## config.mk

```make
export PLATFORM = ihp-sg13g2
export DESIGN_NAME = mod_exp_ctrl
export DESIGN_NICKNAME = d
export VERILOG_FILES = /design/src/rtl/mod_exp_ctrl.sv
export SDC_FILE = /design/constraint.sdc
export NUM_CORES = 2
export LEC_CHECK = 0
export ABC_AREA = 1
export ABC_CLOCK_PERIOD_IN_PS = 2000
export BUFFER_PORTS_ARGS = -buffer_cell sg13g2_buf_2
export CELL_PAD_IN_SITES_DETAIL_PLACEMENT = 0
export CELL_PAD_IN_SITES_GLOBAL_PLACEMENT = 1
export CORE_MARGIN = 24
export CORE_UTILIZATION = 30
export CTS_BUF_LIST = sg13g2_buf_16
export DETAILED_ROUTE_END_ITERATION = 8
export PLACE_DENSITY_LB_ADDON = 0.1
export SLEW_MARGIN = 25
export SYNTH_ARGS = -nofsm -noshare
export SYNTH_HDL_FRONTEND = slang
export SYNTH_SLANG_ARGS = --single-unit
```

## constraint.sdc

```tcl
create_clock -name clk -period 2 [get_ports clk]
set_clock_uncertainty 0.1 [all_clocks]
set_input_delay 0 -clock clk [delete_from_list [all_inputs] [get_ports clk]]
set_output_delay 0 -clock clk [all_outputs]
set_load 0.05 [all_outputs]
```

## src/rtl/mod_exp_ctrl.sv

```systemverilog
// mod_exp_ctrl: base^exponent mod p by left-to-right square-and-multiply over an external modular multiplier.
// Define MODEXP_SKIP_LEADING_ZEROS_EN to start at the exponent's highest set bit. dbg_state: IDLE=0 .. FIN=6.
module mod_exp_ctrl #(
  parameter int p      = 37,
  parameter int width  = 128,
  parameter int ewidth = 128
) (
  input  logic              clk,
  input  logic              reset,
  input  logic              start,
  input  logic [width-1:0]  base,
  input  logic [ewidth-1:0] exponent,
  output logic              busy,
  output logic              done,
  output logic [width-1:0]  result,
  output logic              mm_reset,
  output logic              mm_enable,
  output logic [width-1:0]  mm_a,
  output logic [width-1:0]  mm_b,
  input  logic [width-1:0]  mm_r,
  input  logic              mm_done,
  output logic [2:0]        dbg_state
);

  // Multiplier handshake: one mm_reset cycle (ISSUE) with operands already on mm_a/mm_b, then
  // mm_enable stays high until mm_done is sampled high; that edge captures mm_r and drops mm_enable.
  // mm_done is a level and is looked at only in WAIT states, so a stale high during ISSUE is harmless.

  localparam int IW = (ewidth > 1) ? $clog2(ewidth) : 1;
  localparam logic [width-1:0] ONE     = width'(1 % p);
  localparam logic [IW-1:0]    IDX_TOP = IW'(ewidth - 1);

  typedef enum logic [2:0] {
    IDLE     = 3'd0,
    SQ_ISSUE = 3'd1,
    SQ_WAIT  = 3'd2,
    MU_ISSUE = 3'd3,
    MU_WAIT  = 3'd4,
    NEXT     = 3'd5,
    FIN      = 3'd6
  } state_t;

  state_t state, state_nxt;

  logic [width-1:0]  acc;
  logic [width-1:0]  b_q;
  logic [ewidth-1:0] e_q;
  logic [IW-1:0]     idx;
  logic [IW-1:0]     start_idx;
  logic              exp_zero;
  logic              accept;

`ifdef MODEXP_SKIP_LEADING_ZEROS_EN
  always_comb begin
    start_idx = '0;
    for (int i = 0; i < ewidth; i++) begin
      if (exponent[i]) start_idx = IW'(i);
    end
  end
  assign exp_zero = (exponent == '0);
`else
  assign start_idx = IDX_TOP;
  assign exp_zero  = 1'b0;
`endif

  // A start landing on the done cycle is dropped even though the FSM is already back in IDLE.
  assign accept    = (state == IDLE) && start && !done;
  assign dbg_state = state;

  always_comb begin
    state_nxt = state;
    case (state)
      IDLE:     if (accept) state_nxt = exp_zero ? NEXT : SQ_ISSUE;
      SQ_ISSUE: state_nxt = SQ_WAIT;
      SQ_WAIT:  if (mm_done) state_nxt = e_q[idx] ? MU_ISSUE : NEXT;
      MU_ISSUE: state_nxt = MU_WAIT;
      MU_WAIT:  if (mm_done) state_nxt = NEXT;
      NEXT:     state_nxt = (idx == '0) ? FIN : SQ_ISSUE;
      FIN:      state_nxt = IDLE;
      default:  state_nxt = IDLE;
    endcase
  end

  always_ff @(posedge clk) begin
    if (reset) begin
      state     <= IDLE;
      acc       <= ONE;
      b_q       <= '0;
      e_q       <= '0;
      idx       <= '0;
      busy      <= 1'b0;
      done      <= 1'b0;
      result    <= '0;
      mm_reset  <= 1'b1;
      mm_enable <= 1'b0;
      mm_a      <= '0;
      mm_b      <= '0;
    end else begin
      state     <= state_nxt;
      done      <= (state == FIN);
      mm_reset  <= (state_nxt == SQ_ISSUE) || (state_nxt == MU_ISSUE);
      mm_enable <= (state_nxt == SQ_WAIT) || (state_nxt == MU_WAIT);

      // Operands load on the edge into an ISSUE state, so they are present while the
      // multiplier is held in reset and cannot move once mm_enable is up.
      case (state)
        IDLE: begin
          if (accept) begin
            b_q  <= base;
            e_q  <= exponent;
            acc  <= ONE;
            idx  <= start_idx;
            busy <= 1'b1;
            if (!exp_zero) begin
              mm_a <= ONE;
              mm_b <= ONE;
            end
          end
        end
        SQ_WAIT: begin
          if (mm_done) begin
            acc <= mm_r;
            if (e_q[idx]) begin
              mm_a <= mm_r;
              mm_b <= b_q;
            end
          end
        end
        MU_WAIT: begin
          if (mm_done) acc <= mm_r;
        end
        NEXT: begin
          if (idx != '0) begin
            idx  <= idx - 1'b1;
            mm_a <= acc;
            mm_b <= acc;
          end
        end
        FIN: result <= acc;
        default: ;
      endcase

      if (done) busy <= 1'b0;
    end
  end

endmodule

```

==> flow_summary_export.csv <==
group,metric,value,unit
status,status,"finished with violations",
status,violations,"max-fanout violations, negative setup slack",
floorplanning,die_width,531,um
logic_synthesis,yosys-mux-area-fraction,0,%
sta,fmax,481,MHz
detailed_routing,wl_metal3,110,mm
power_and_ir_drop,p_switching,10.3,mW
logic_synthesis,synth_top_area_share,54.8,%
power_and_ir_drop,ir_worst_vdd,0.00932,V
logic_synthesis,synth_compound_area_share,22.5,%
hold_path,holdPathStages,4,
sta,setup-violations-final,99,
cells_and_area,layout_common_cells,"buf_2, tiehi, dfrbpq_1, a21oi_1, dlygate4sd3_1",
detailed_routing,drtAntennaViolNets,0,
logic_synthesis,synth_seq_cells,782,
floorplanning,initial_core_util,30.2,%
hold_path,worstHoldStart,"mm_r[88]",
power_and_ir_drop,power.leakage,8770,nW
critical_path,crit_required,2150,ps
cells_and_area,diodes,0,
sta,min_period,2080,ps
grt,grt_max_degree,17,
sta,maxSlewViolCount,0,
detailed_routing,num_vias,35024,
power_and_ir_drop,power_density,456,mW/mm2
sta,finalHoldViolations,0,
critical_path,endpoint_kind,"flop",
grt,grt_pass1_vias,38124,
floorplanning,io_pins,779,
critical_path,cp_max_fo,8,
hold_path,hold-path-endpoint,"acc[88]",
detailed_routing,wl,220,mm
cells_and_area,multi_input_area,0.0248,mm2
sta,drv_fanout,1,
logic_synthesis,synth_xor_xnor_area_share,0,%
grt,grt_first_pass_wirelength,308,mm
logic_synthesis,yosysWarnings,1,
placed_design,routabilityCongestion,0.582,
power_and_ir_drop,switching_share,21.8,%
hold_path,hold_path_class,"in -> reg",
critical_path,cp-start-kind,"flop",
critical_path,reg2reg_to,"mm_b[85]",
detailed_routing,vias_per_cell,5.28,
clock_network,cts_tree,"done",
detailed_routing,wl_metal2,107,mm
floorplanning,rows,127,
clock_network,path_clk_slew,30,ps
grt,track_usage,9.79,%
clock_network,clk_latency,370,ps
logic_synthesis,synth_comb_area_leader,"compound AO/OA/AOI/OAI gates",
power_and_ir_drop,pwr-share-comb,19.4,%
detailed_routing,drc,0,
detailed_routing,wl_metal4,2.68,mm
logic_synthesis,syn_inst,4047,
placed_design,place_ws,-319,ps
floorplanning,chipHeight,531,um
sta,period_share,104,%
critical_path,arrival,2230,ps
sta,max_slew_margin,88.2,%
logic_synthesis,syn_avg_cell_area,17.3,um2
critical_path,reg2reg_depth,22,
critical_path,r2r_slack,-80,ps
grt,antenna_found_initial,1,
power_and_ir_drop,seqPwrFrac,50.0,%
logic_synthesis,synth-simple-area-share,12.6,%
grt,overflow,0,
detailed_routing,post_drt_wl_per_cell,33.1,um
clock_network,h-tree-depth,4,
flow_run,max_cap_viol_count,0,
placed_design,dp_hpwl,178,mm
detailed_routing,initialDrtViolationCount,1262,
floorplanning,core_area,0.232,mm2
placed_design,io_buffers,778,
logic_synthesis,synth_seq_area_share,54.8,%
critical_path,path_class,"reg -> reg",
detailed_routing,dr.pass1.iters,5,
sta,hold_ws,113,ps
cells_and_area,seq_area,0.0383,mm2
sta,fin_ws,-80.1,ps
cells_and_area,fillers,14075,
critical_path,r2r-start,"idx[2]",
logic_synthesis,syn-cell-area,0.0699,mm2
floorplanning,floorplan.die_area,0.282,mm2
clock_network,numCtsBuffers,115,
power_and_ir_drop,p_clk_share,30.6,%
cells_and_area,area_growth,47.9,%
sta,worst_pin_slew,296,ps
power_and_ir_drop,p_int,36.8,mW
logic_synthesis,yosys.area.top_type,"dfrbpq_1",
clock_network,cts_max_path_buffers,3,
cells_and_area,final_nets,7011,
floorplanning,tap_cells,0,
clock_network,cts_num_sinks,782,
cells_and_area,final_common_cell,"buf_2",
cells_and_area,drive_gt1_share,30.4,%
clock_network,cts_root_buf,"buf_16",
logic_synthesis,synth_top_cells_by_area,"dfrbpq_1, a21oi_1, nor2_2",
logic_synthesis,netlist-cell-type-count,25,
sta,rsz0062_at_grt,"true",
==> routing by layer <==
metal / vias up / share of wire (%) / global-route usage (%)
Metal2: 16032 / 49 / 21.3
Metal1: 18660 / - / -
Metal4: 0 / 1.2 / 0.0734
Metal5: - / 0 / 0
Metal3: 332 / 50 / 18.0
==> cell usage after synthesis (all sizes together) <==
| library cell | number |
|---|---|
| nand2b | 1 |
| nor2 | 587 |
| dfrbpq | 782 |
| nand2 | 237 |
| tiehi | 1 |
| buf | 359 |
| nor2b | 8 |
| a21o | 1 |
| a221oi | 4 |
| nand3 | 124 |
| inv | 409 |
| a22oi | 258 |
| a21oi | 798 |
| nand3b | 1 |
| nor3 | 7 |
| o21ai | 470 |
==> power by group through the flow <==
stage,Clock [mW],Sequential [mW],Combinational [mW]
final,14.4,23.6,9.14
after CTS,14.6,23.6,7.46
after global routing,15.2,23.7,9.88
after global placement,0,23.7,6.64
after floorplan,0,23.7,4.26
after detailed placement,0,23.7,6.63
==> flip-flops by register name, indices dropped and copies added (netlist names) <==
register,cells
acc,128
b_q,128
e_q,128
mm_a,128
mm_b,128
result,128
idx,7
dbg_state,3
busy,1
done,1
mm_enable,1
mm_reset,1
==> layout make-up <==
class,instances,area share [%]
sequential,782,37.1
clock buffer,129,5.66
timing repair buffer,2037,25.6
clock inverter,1,0.00702
multi-input combinational,2496,24.0
tie,782,5.49
inverter,409,2.19
==> repair_timing <==
| item | 4_1_cts | 5_1_grt |
|---|---|---|
| pin swaps | 6 | 48 |
| hold endpoints to repair | 521 | 0 |
| endpoints found under the setup margin | 490 | 622 |
| resized for setup | 61 | 296 |
| setup buffers | 3 | 67 |
| hold buffers | 505 | 0 |
==> stage by stage <==
| step | power [mW] | instance area (um2) | util [%] | cells | setup TNS, ps |
|---|---|---|---|---|---|
| 2_1_floorplan | 27.9 | 75600 | - | 4828 | 0 |
| 3_3_place_gp | 30.4 | 85100 | 36.7 | 5934 | -59190 |
| 6_report | 47.1 | 103000 | 44.7 | 6636 | -2360 |
| 5_1_grt | 48.8 | 103000 | 44.7 | 6636 | -46420 |
| 3_5_place_dp | 30.4 | 85100 | 36.7 | 5934 | -59020 |
| 4_1_cts | 45.7 | 99600 | 43.0 | 6572 | -15300 |
==> cell families (layout without fill, tap and decap cells) <==
kind of cell	Yosys count	in the layout
AO/OA/AOI/OAI	1531	1531
buffers and inverters	768	2576
other	1	782
AND/OR/NAND/NOR	965	965
flip-flops	782	782
==> worst max-delay path by stage <==
stage	slack (ps)	end	cells after the start	start
after global routing	-280	mm_b[85]	22	idx[2]
final	-80	mm_b[85]	22	idx[2]
after floorplan	240	mm_a[10]	22	idx[0]
after CTS	-130	mm_b[58]	19	idx[2]
after detailed placement	-320	acc[56]	12	dbg_state[1]
after global placement	-320	acc[29]	12	dbg_state[1]
==> critical path, stage by stage, from the launching register on <==
cell      delay, ps
dfrbpq_2        240
buf_16          110
buf_16           70
buf_4           100
nand2_1          60
nand3_1          50
nand3_1          70
nor2_1           80
nor2_1           50
nand2_1          40
nand3_1         120
nand2_1          80
nand3_1         120
nand2_2          60
buf_8            90
buf_16           90
buf_16           80
buf_16           80
buf_16           80
buf_16           70
nor2_2           30
a21oi_2          60
nor2_2           30
(Power assumes the default switching activity.)
